`config.mk`:
```
export PLATFORM = ihp-sg13g2
export DESIGN_NAME = process_compare_engine
export DESIGN_NICKNAME = d
export VERILOG_FILES = /design/src/rtl/process_compare_engine.sv
export SDC_FILE = /design/constraint.sdc
export NUM_CORES = 1
export LEC_CHECK = 0
export BUFFER_PORTS_ARGS = -buffer_cell sg13g2_buf_2
export CORE_ASPECT_RATIO = 0.7
export CORE_UTILIZATION = 62
export DETAILED_ROUTE_END_ITERATION = 16
export HOLD_SLACK_MARGIN = 0.02
export PLACE_DENSITY = 0.82
export SLEW_MARGIN = 20
export SYNTH_ARGS = -nofsm -noshare
export SYNTH_HDL_FRONTEND = slang
export SYNTH_SLANG_ARGS = --single-unit
```
`constraint.sdc`:
```
create_clock -name clock -period 3.9 [get_ports clock]
set_clock_uncertainty 0.15 [all_clocks]
set_input_delay 0.39 -clock clock [delete_from_list [all_inputs] [get_ports clock]]
set_output_delay 0.39 -clock clock [all_outputs]
set_load 0.05 [all_outputs]
```
`src/rtl/process_compare_engine.sv`:
```
// One process slot: executes a loadable compare/add/jump program over a register file, one instruction per cycle.
// A run stops on HALT, an illegal opcode, falling off the end of the program, or an exhausted step budget.
module process_compare_engine #(
  parameter  int WIDTH      = 8,
  parameter  int NREGS      = 16,
  parameter  int PROG_DEPTH = 32,
  parameter  int MAX_STEPS  = 100,
  localparam int RW         = $clog2(NREGS),
  localparam int PW         = $clog2(PROG_DEPTH),
  localparam int IW         = 4 + 3 * RW + WIDTH,
  localparam int SWN        = $clog2(MAX_STEPS + 1),
  localparam int SW         = (SWN > 8) ? SWN : 8
) (
  input  logic             clock,
  input  logic             reset,
  input  logic             prog_we,
  input  logic [PW-1:0]    prog_addr,
  input  logic [IW-1:0]    prog_data,
  input  logic             start,
  output logic             busy,
  output logic             stop,
  output logic [WIDTH-1:0] return_code,
  output logic             timeout,
  output logic [PW:0]      pc,
  output logic [SW-1:0]    steps,
  input  logic [RW-1:0]    rd_addr,
  output logic [WIDTH-1:0] rd_data
);

  typedef enum logic [1:0] {IDLE, RUN, DONE} state_t;

  typedef struct packed {
    logic [3:0]       op;
    logic [RW-1:0]    d;
    logic [RW-1:0]    a;
    logic [RW-1:0]    b;
    logic [WIDTH-1:0] imm;
  } instr_t;

  localparam logic [3:0] OP_NOP  = 4'd0;
  localparam logic [3:0] OP_SETI = 4'd1;
  localparam logic [3:0] OP_GE   = 4'd2;
  localparam logic [3:0] OP_GT   = 4'd3;
  localparam logic [3:0] OP_LE   = 4'd4;
  localparam logic [3:0] OP_LT   = 4'd5;
  localparam logic [3:0] OP_NE   = 4'd6;
  localparam logic [3:0] OP_EQ   = 4'd7;
  localparam logic [3:0] OP_JT   = 4'd8;
  localparam logic [3:0] OP_JF   = 4'd9;
  localparam logic [3:0] OP_ADD  = 4'd10;
  localparam logic [3:0] OP_HALT = 4'd11;

  localparam logic [PW:0]      PC_END  = (PW + 1)'(PROG_DEPTH);
  localparam logic [SW-1:0]    LAST_ST = SW'(MAX_STEPS - 1);
  localparam logic [WIDTH-1:0] RC_ILL  = '1;
  localparam logic [WIDTH-1:0] RC_TMO  = RC_ILL - WIDTH'(1);

  state_t           state;
  logic [IW-1:0]    mem  [PROG_DEPTH];
  logic [WIDTH-1:0] regs [NREGS];
  instr_t           ins;
  logic [WIDTH-1:0] ra, rb;
  logic             cmp;
  logic [PW:0]      pc_inc, pc_tgt;

  assign rd_data = regs[rd_addr];
  assign ins     = instr_t'(mem[pc[PW-1:0]]);
  assign ra      = regs[ins.a];
  assign rb      = regs[ins.b];
  assign pc_inc  = pc + (PW + 1)'(1);
  assign pc_tgt  = {1'b0, ins.imm[PW-1:0]};

  always_comb begin
    cmp = 1'b0;
    case (ins.op)
      OP_GE:   cmp = (ra >= rb);
      OP_GT:   cmp = (ra >  rb);
      OP_LE:   cmp = (ra <= rb);
      OP_LT:   cmp = (ra <  rb);
      OP_NE:   cmp = (ra != rb);
      OP_EQ:   cmp = (ra == rb);
      default: cmp = 1'b0;
    endcase
  end

  // Program memory is deliberately outside reset so a reset mid-run keeps the loaded program.
  always_ff @(posedge clock) begin
    if (prog_we && state != RUN) mem[prog_addr] <= prog_data;
  end

  always_ff @(posedge clock or posedge reset) begin
    if (reset) begin
      state       <= IDLE;
      pc          <= '0;
      steps       <= '0;
      return_code <= '0;
      timeout     <= 1'b0;
      busy        <= 1'b0;
      stop        <= 1'b0;
      for (int i = 0; i < NREGS; i++) regs[i] <= '0;
    end else begin
      case (state)
        IDLE, DONE: begin
          if (start) begin
            state       <= RUN;
            busy        <= 1'b1;
            stop        <= 1'b0;
            pc          <= '0;
            steps       <= '0;
            return_code <= '0;
            timeout     <= 1'b0;
            for (int i = 0; i < NREGS; i++) regs[i] <= '0;
          end
        end
        RUN: begin
          if (pc == PC_END) begin
            state       <= DONE;
            busy        <= 1'b0;
            stop        <= 1'b1;
            return_code <= '0;
          end else if (ins.op == OP_HALT) begin
            state       <= DONE;
            busy        <= 1'b0;
            stop        <= 1'b1;
            return_code <= ins.imm;
          end else if (ins.op > OP_HALT) begin
            state       <= DONE;
            busy        <= 1'b0;
            stop        <= 1'b1;
            return_code <= RC_ILL;
          end else begin
            steps <= steps + SW'(1);
            pc    <= pc_inc;
            case (ins.op)
              OP_SETI: regs[ins.d] <= ins.imm;
              OP_ADD:  regs[ins.d] <= ra + rb;
              OP_JT:   if (ra != '0) pc <= pc_tgt;
              OP_JF:   if (ra == '0) pc <= pc_tgt;
              OP_GE, OP_GT, OP_LE, OP_LT, OP_NE, OP_EQ:
                regs[ins.d] <= {{(WIDTH-1){1'b0}}, cmp};
              default: ;
            endcase
            // Budget exhaustion only applies to ordinary instructions; HALT and illegal exit above.
            if (steps == LAST_ST) begin
              state       <= DONE;
              busy        <= 1'b0;
              stop        <= 1'b1;
              timeout     <= 1'b1;
              return_code <= RC_TMO;
            end
          end
        end
        default: state <= IDLE;
      endcase
    end
  end

endmodule

```
==> flow_metrics.tcl, run 1 <==
set metrics [dict create \
    grt_pass1_wl_um 257000 \
    io_buffers 69 \
    ios 70 \
    clkLatencyLatePin_ps 410 \
    p_per_area_nw_per_um2 356 \
    start_kind "flip-flop" \
    fp.dieW_um 479 \
    clkSinkCount 923 \
    slowest_delay_ps 270 \
    slew_headroom_pct 59.6 \
    drive_above_1_share_pct 8.05 \
    routed_wirelength_um 176000 \
    core_area_sq_um 136000 \
    wl_metal4_um 5260 \
    chipHeight_um 346 \
    intPower_w 0.0277 \
    synth_flop_cell "dfrbpq_1" \
    synth_cells 3415 \
    muxShareOfSynthArea_pct 33.2 \
    drv_fanout 1 \
    fmax_ghz 0.267 \
    p_sw_w 0.00751 \
    yosysTopAreaCell "dfrbpq_1" \
    start_util_pct 63.0 \
    drtIter0Drc 1804 \
    wl_metal2_um 83600 \
    p_sw_share_pct 21.3 \
    path_common_cell "buf_2" \
    drt-pass1-iter-count 5 \
    antenna_found_initial 0 \
    synth.ff_latch_count 923 \
    pwr-share-comb_pct 23.5 \
    finalSetupViolCount 0 \
    p_seq_share_pct 48.9 \
    numCtsBuffers 165 \
    critPathKind "reg -> reg" \
    place.gp.congestion 0.502 \
    hold_viol 0 \
    cp_data_arrival_time_ps 3870 \
    num_rows 81 \
    synth.distinct_cells 41 \
    synth_top_cell_area_share_pct 52.9 \
    fin_nets 4473 \
    tritoncts "built" \
    period_needed_ps 3740 \
    vias 29506 \
    synth-compound-area-share_pct 2.73 \
    wl_metal3_um 86900 \
    cts.clk_slew.worst_paths_ps 20 \
    ir_worst_vdd_uv 5150 \
    power_frac_clock_pct 27.6 \
    wire_per_inst_um 39.6 \
    n_fill_cell 5119 \
    maxSlewViolCount 0 \
    cap_violations 0 \
    worstSetupEndpointType "flip-flop" \
    path_delay_family "buffers and inverters" \
    area_delta_synth_final_pct 15.8 \
    diodes 0 \
    synth_comb_area_leader "multiplexers" \
    dp_hpwl_um 129000 \
    hp-class "in -> reg" \
    remaining_drc_errors 0 \
    cts_root_buf "buf_16" \
    crit_buf_inv 7 \
    cp_slowest_cell "mux4_1" \
    synth_area_leaders "dfrbpq_1 53%, mux2_1 18%, mux4_1 16%" \
    status "finished with violations" \
    viasPerCell 6.64 \
    taps 0 \
    worst-slew-pin-transition_ps 1010 \
    grt_pass1_vias 31448 \
    yosys.area_share.simple_pct 4.33 \
    htree_num_levels 5 \
    yosys_warnings 1 \
    syn_area_per_cell_sq_um 25.0 \
    cp.required_ps 4020 \
    ant_nets 0 \
    crit_fanout 6 \
    grt_max_degree 17 \
    cp_cell_sequence "buf_2 -> buf_1 -> mux2_1 -> o21ai_1 -> nor4_1 -> nor4_2 -> buf_8 -> buf_2 -> mux4_1 -> mux4_1 -> a21o_1 -> a221oi_1 -> buf_2 -> o21ai_1 -> and3_2 -> or3_1 -> a221oi_1 -> buf_2 -> buf_1 -> o21ai_1" \
    yosys.area_share.xor_xnor_pct 0.289 \
    netlist_area_sq_um 85500 \
    clk_path_buf_depth 4 \
    final.period_utilization_pct 96.0 \
    fin_setup_tns_ps 0 \
    failed_checks "fanout limit" \
    die_area_sq_um 165000 \
    ys_seq_area_share_pct 52.9 \
    overflow 0 \
    postLayoutCoreUtil_pct 73.0 \
    grt_setup_unrepaired "no" \
    power.leakage_nw 3080 \
    grt_usage_pct 13.5 \
]
## power by group through the flow
stage / Sequential, W / Clock, W / Combinational (W)
3_5_place_dp: 0.0173 / 0 / 0.00806
5_1_grt: 0.0174 / 0.0101 / 0.00870
4_1_cts: 0.0172 / 0.00971 / 0.00816
2_1_floorplan: 0.0170 / 0 / 0.00683
3_3_place_gp: 0.0172 / 0 / 0.00795
6_report: 0.0172 / 0.00973 / 0.00827
## cell usage in the layout (no fill, tap or decap), types with 12 or more instances in the layout
cell           netlist  routed
dfrbpq_1           923     923
mux2_1             833     833
nor3_1              19      19
buf_2               43     136
nor2b_1             18      18
and2_1              14      14
buf_1              345     383
buf_16              13     178
nand2_1            220     220
a21oi_1             33      33
buf_8               36      12
nor4_1              12      12
dlygate4sd3_1        0      12
buf_4               31      12
nand3_1             26      26
o21ai_1            177     177
mux4_1             349     349
nor2_1              76      76
tiehi                1     768
inv_1              131     131
a22oi_1             14      14
a21o_1              14      14
## registers in the layout (all words and copies together) (netlist names)
| signal | flops |
|---|---|
| mem | 768 |
| regs | 128 |
| return_code | 8 |
| steps | 8 |
| pc | 6 |
| state | 2 |
| busy | 1 |
| stop | 1 |
| timeout | 1 |
## layer usage
layer	vias to the layer above	track usage, %	share of wire, %
Metal5	-	0	0.17
Metal1	14603	-	-
Metal4	23	0.272	3.0
Metal2	14125	29.6	47
Metal3	755	24.4	49
## synth_stat cells (18+ instances only)
library cell and count:
nand2_1 220, inv_1 131, buf_8 36, mux2_1 833, buf_1 345, nand3_1 26
o21ai_1 177, dfrbpq_1 923, buf_2 43, nor3_1 19, buf_4 31, nor2_1 76
a21oi_1 33, nor2b_1 18, mux4_1 349
## path summary, 6_finish.rpt
kind / from / end / slack (ps) / cells past startpoint
setup / recovery: pc[0] / regs[79] / 160 / 20
hold / removal: prog_data[14] / mem[5][14] / 70 / 2
setup reg to reg: pc[0] / regs[79] / 160 / 20
hold reg to reg: stop / stop / 140 / 2
max in group asynchronous: reset / regs[50] / 2390 / 6
min in group asynchronous: reset / busy / 190 / 2
## stage by stage
step | power (W) | hold slack (ps) | setup WS (ps) | cell area, sq um | cells
floorplan | 0.0238 | 124 | 513 | 91000 | 4182
global placement | 0.0252 | 130 | 229 | 90700 | 4256
detailed placement | 0.0254 | 132 | 195 | 90700 | 4256
CTS | 0.0351 | 22.0 | 151 | 98900 | 4444
global route | 0.0362 | 26.5 | 2.68 | 99000 | 4447
finish | 0.0352 | 73.7 | 157 | 99000 | 4447
## cell families after synthesis
group,Yosys count
AO/OA/AOI/OAI,245
XOR/XNOR,17
buffers and inverters,604
flip-flops,923
multiplexers,1182
other,1
AND/OR/NAND/NOR,443
## timing repair
action                     4_1_cts  5_1_grt
resized for setup                0        4
hold buffers                    10        2
setup buffers                    0        1
setup endpoints to repair        0       25
hold endpoints to repair        31        8
## layout make-up
type,instances,area [sq um],share of cell area [%]
inverter,136,753,0.761
sequential,923,45200,45.7
multi-input combinational,1887,34700,35.1
clock buffer,178,8070,8.16
timing repair buffer,555,4670,4.71
tie,768,5570,5.63
Note: power is estimated with default switching activity, not from simulation.
==> inputs of run 2 (changes only) <==
- CORE_UTILIZATION: 62 -> 65
- PLACE_DENSITY: 0.82 -> 0.86
- clock period: 3.9 -> 4.85 ns (I/O delays scaled with it)
==> run 2 against run 1 <==
Against the previous run:
- the flow still finishes with violations (fanout limit)
- worst setup slack improved by 240 ps
- die area shrank 4.2%
- sequential cell count did not move
- cell count down 1.6%
- sequential power down 19%
- global-route usage increased by 1.5 points
- register-to-register slack improved by 240 ps
- clock power is 19% lower
- utilization grew 2.9 points
- combinational power decreased by 20%
- critical endpoint is now pc[1]
==> flow_metrics.tcl, run 2 (synthesized netlist as in run 1, its figures left out) <==
set metrics [dict create \
    status "finished with violations" \
    failed_checks "fanout limit" \
    hold_viol 0 \
    grt_usage_pct 15.0 \
    largest-register "mem" \
    period_needed_ps 4450 \
    ant_nets 0 \
    htree_num_levels 5 \
    diodes 0 \
    finalSetupViolCount 0 \
    grt_setup_unrepaired "no" \
    critPathKind "reg -> reg" \
    routed_wirelength_um 186000 \
    grt_pass1_wl_um 269000 \
    dpl_cell_area_sq_um 90000 \
    ios 70 \
    p_per_area_nw_per_um2 289 \
    start_util_pct 66.1 \
    multiInputGateArea_sq_um 34700 \
    p_total_w 0.0283 \
    numCtsBuffers 165 \
    core_area_sq_um 129000 \
    viasPerCell 6.96 \
    clkLatencyLatePin_ps 410 \
    power.leakage_nw 2760 \
    critical_path.reg2reg.startpoint "pc[4]" \
    start_kind "flip-flop" \
    slew_headroom_pct 55.5 \
    fin_setup_tns_ps 0 \
    place.gp.congestion 0.538 \
    drive_above_1_share_pct 6.81 \
    metal3_usage_pct 25.7 \
    fin_nets 4402 \
    drt-pass1-iter-count 5 \
    crit_fanout 8 \
    top_usage_layer "Metal2" \
    cp_data_arrival_time_ps 4560 \
    die_area_sq_um 158000 \
    post_cts_resize_count 0 \
    cp.required_ps 4960 \
    r2r_setup_slack_ps 400 \
    drv_fanout 1 \
    remaining_drc_errors 0 \
    r2r-end "pc[1]" \
    holdPathStages 2 \
    wire_per_inst_um 42.4 \
    metal4_usage_pct 0.552 \
    antenna_found_initial 0 \
    cap_violations 0 \
    vias 30449 \
    cts_root_buf "buf_16" \
    worst-slew-pin-transition_ps 1120 \
    n_fill_cell 4498 \
    fp.dieW_um 468 \
    worstSetupStartpoint "pc[4]" \
    grt_pass1_vias 31992 \
    hold_start "prog_data[17]" \
    timing.hold.ws_ps 134 \
    overflow 0 \
    cts.clk_slew.worst_paths_ps 20 \
    chipHeight_um 338 \
    reg_top3 "mem (768), regs (128)" \
    drtIter0Drc 2032 \
    taps 0 \
    maxSlewViolCount 0 \
    tritoncts "built" \
    worst-r2r-cell-count 15 \
    final_common_cell "dfrbpq_1" \
    min_to "mem[26][17]" \
    worstSetupEndpointType "flip-flop" \
    grt_util_metal2_pct 34.2 \
    dp_hpwl_um 131000 \
    ir_worst_vdd_uv 4780 \
    finalInstanceArea_sq_um 98000 \
    num_rows 79 \
    clkSinkCount 923 \
    grt_max_degree 17 \
    register_area_sq_um 45200 \
    largest_reg_flops 768 \
    area_delta_synth_final_pct 14.7 \
    cts_setup_buffers 0 \
    clk_path_buf_depth 4 \
    io_buffers 69 \
    hp-class "in -> reg" \
    cts-hold-fix-buffers 0 \
    final.period_utilization_pct 91.8 \
    fmax_ghz 0.225 \
    mostFrequentLayoutCells "923 x dfrbpq_1, 833 x mux2_1, 768 x tiehi" \
]
==> run 2: changes by cell type in the layout (fill, tap and decap cells not counted) <==
cell,previous run,this run
buf_2,136,95
buf_8,12,1
buf_1,383,384
dlygate4sd3_1,12,0
buf_4,12,4
==> run 2: per-layer routing <==
layer	wire, um	part of all wire, %
Metal5	1040	0.56
Metal4	8050	4.3
Metal3	88600	48
Metal2	87900	47
==> run 2: worst max-delay path: stages (launching register included) <==
cell      delay [ps]
dfrbpq_1         250
inv_2            110
buf_1            330
buf_1            420
buf_1            390
buf_1            400
mux4_1           340
mux2_1           250
buf_1            180
nand3_1           70
a21oi_1          110
a21oi_1          370
nand2_1          340
nor2_1           300
a21oi_1          130
o21ai_1          150
==> run 2: area by class of cell <==
type | instances | share of cell area, %
Timing Repair Buffer | 484 | 3.80
Clock buffer | 178 | 8.24
Tie cell | 768 | 5.69
Inverter | 136 | 0.768
Sequential cell | 923 | 46.1
Multi-Input combinational cell | 1887 | 35.4
==> run 2: worst max path at each step <==
stage,endpoint,cells past startpoint
after detailed placement,regs[22],18
after global routing,pc[1],16
after global placement,pc[1],15
after CTS,pc[5],16
final,pc[1],15
after floorplan,busy,1
==> run 2: where the power goes <==
part           total (W)  switching, W  internal, W
Combinational    0.00658       0.00284      0.00374
Sequential        0.0139      0.000827       0.0131
Clock            0.00784       0.00250      0.00534
==> run 2: metrics by stage <==
step / std cells / setup WS [ps] / utilization, %
6_report: 4376 / 397 / 75.8
5_1_grt: 4376 / 234 / 75.8
4_1_cts: 4376 / 517 / 75.8
3_5_place_dp: 4198 / 607 / 69.6
3_3_place_gp: 4198 / 721 / 69.6
2_1_floorplan: 4182 / 1370 / -
==> inputs of run 3 (changes only) <==
- RECOVER_POWER: unset -> 25
==> run 3 against run 2 <==
Against the previous run:
- the run still ends with fanout limit unresolved
- clock power about the same
- cell count unchanged
- global-route usage unchanged
- non-clock buffer count unchanged
- via count down 0.27%
- first-iteration DRC count up 4.7%
- utilization about the same
- register-to-register slack about the same
- sequential power about the same
- worst hold slack about the same
==> flow_metrics.tcl, run 3 (synthesized netlist as in run 1, its figures left out) <==
set metrics [dict create \
    clkLatencyLatePin_ps 410 \
    postLayoutCoreUtil_pct 75.8 \
    hold_viol 0 \
    numCtsBuffers 165 \
    cp.required_ps 4960 \
    die_area_sq_um 158000 \
    crit_fanout 8 \
    cp_data_arrival_time_ps 4570 \
    chipHeight_um 338 \
    cts.clk_slew.worst_paths_ps 20 \
    grt_usage_pct 15.0 \
    ios 70 \
    overflow 0 \
    clk_path_buf_depth 4 \
    cp_slowest_cell "buf_1" \
    diodes 0 \
    crit_buf_inv 6 \
    worstSetupEndpointType "flip-flop" \
    drv_fanout 1 \
    wire_per_inst_um 42.4 \
    p_per_area_nw_per_um2 289 \
    reg_top3 "mem (768), regs (128)" \
    drive_above_1_share_pct 6.15 \
    final.period_utilization_pct 92.0 \
    antenna_found_initial 0 \
    final_common_cell "dfrbpq_1" \
    place.gp.congestion 0.538 \
    period_needed_ps 4460 \
    slowest_delay_ps 420 \
    fin_setup_tns_ps 0 \
    p_total_w 0.0283 \
    cts-hold-fix-buffers 0 \
    path_delay_family "buffers and inverters" \
    vias 30368 \
    fmax_ghz 0.224 \
    area_delta_synth_final_pct 14.7 \
    fp.dieW_um 468 \
    taps 0 \
    hp-class "in -> reg" \
    cap_violations 0 \
    failed_checks "fanout limit" \
    largest-register "mem" \
    routed_wirelength_um 185000 \
    core_area_sq_um 129000 \
    largest_reg_flops 768 \
    cp_cell_sequence "inv_2 -> buf_1 -> buf_1 -> buf_1 -> buf_1 -> mux4_1 -> mux2_1 -> buf_1 -> nand3_1 -> a21oi_1 -> a21oi_1 -> nand2_1 -> nor2_1 -> a21oi_1 -> o21ai_1" \
    fin_nets 4402 \
    timing.hold.ws_ps 133 \
    grt_pass1_wl_um 269000 \
    drt-pass1-iter-count 5 \
    remaining_drc_errors 0 \
    worst-slew-pin-transition_ps 1110 \
    cts_root_buf "buf_16" \
    num_rows 79 \
    grt_pass1_vias 31992 \
    grt_setup_unrepaired "no" \
    start_kind "flip-flop" \
    dp_hpwl_um 131000 \
    slew_headroom_pct 55.8 \
    drtIter0Drc 2127 \
    power.leakage_nw 2760 \
    htree_num_levels 5 \
    critPathKind "reg -> reg" \
    grt_max_degree 17 \
    tritoncts "built" \
    mostFrequentLayoutCells "923 x dfrbpq_1, 833 x mux2_1, 768 x tiehi" \
    maxSlewViolCount 0 \
    cts_setup_buffers 0 \
    n_fill_cell 4508 \
    post_cts_resize_count 0 \
    start_util_pct 66.1 \
    status "finished with violations" \
    finalSetupViolCount 0 \
    path_common_cell "buf_1" \
    ant_nets 0 \
    ir_worst_vdd_uv 4770 \
    clkSinkCount 923 \
    viasPerCell 6.94 \
    io_buffers 69 \
]
## run 3: where the power goes
part | switching [W] | internal [W] | total [W]
combinational | 0.00283 | 0.00373 | 0.00656
sequential | 0.000828 | 0.0131 | 0.0139
clock | 0.00250 | 0.00534 | 0.00784
## run 3: final cells by class
class / instances / area [sq um] / share of cell area [%]
Clock buffer: 178 / 8070 / 8.24
Inverter: 136 / 753 / 0.768
Multi-Input combinational cell: 1887 / 34700 / 35.4
Sequential cell: 923 / 45200 / 46.1
Tie cell: 768 / 5570 / 5.69
Timing Repair Buffer: 484 / 3680 / 3.75
## run 3: worst register-to-register path: stages, from the launching register on
cell and delay (ps):
dfrbpq_1 250, inv_2 110, buf_1 330, buf_1 420, buf_1 400, buf_1 400
mux4_1 340, mux2_1 250, buf_1 190, nand3_1 70, a21oi_1 110, a21oi_1 370
nand2_1 340, nor2_1 300, a21oi_1 130, o21ai_1 150
## run 3: through the flow
step / setup slack (ps) / instance area, sq um / instances
final: 387 / 98000 / 4376
after global routing: 234 / 98000 / 4376
after CTS: 517 / 98000 / 4376
after detailed placement: 607 / 90000 / 4198
after global placement: 721 / 90000 / 4198
after floorplan: 1370 / 91000 / 4182
## run 3: final timing paths
check,start,endpoint,slack [ps],cells past startpoint
setup / recovery,pc[4],pc[1],390,15
hold / removal,prog_data[17],mem[26][17],130,2
setup reg to reg,pc[4],pc[1],390,15
hold reg to reg,timeout,timeout,140,2
max in group asynchronous,reset,regs[19],2970,7
min in group asynchronous,reset,steps[4],290,2
## run 3: layer usage
metal	track usage, %	wire (um)	vias up
Metal2	34.2	87600	14755
Metal3	25.7	88400	1083
Metal1	-	-	14453
Metal4	0.552	8280	77
Metal5	0.206	1080	-
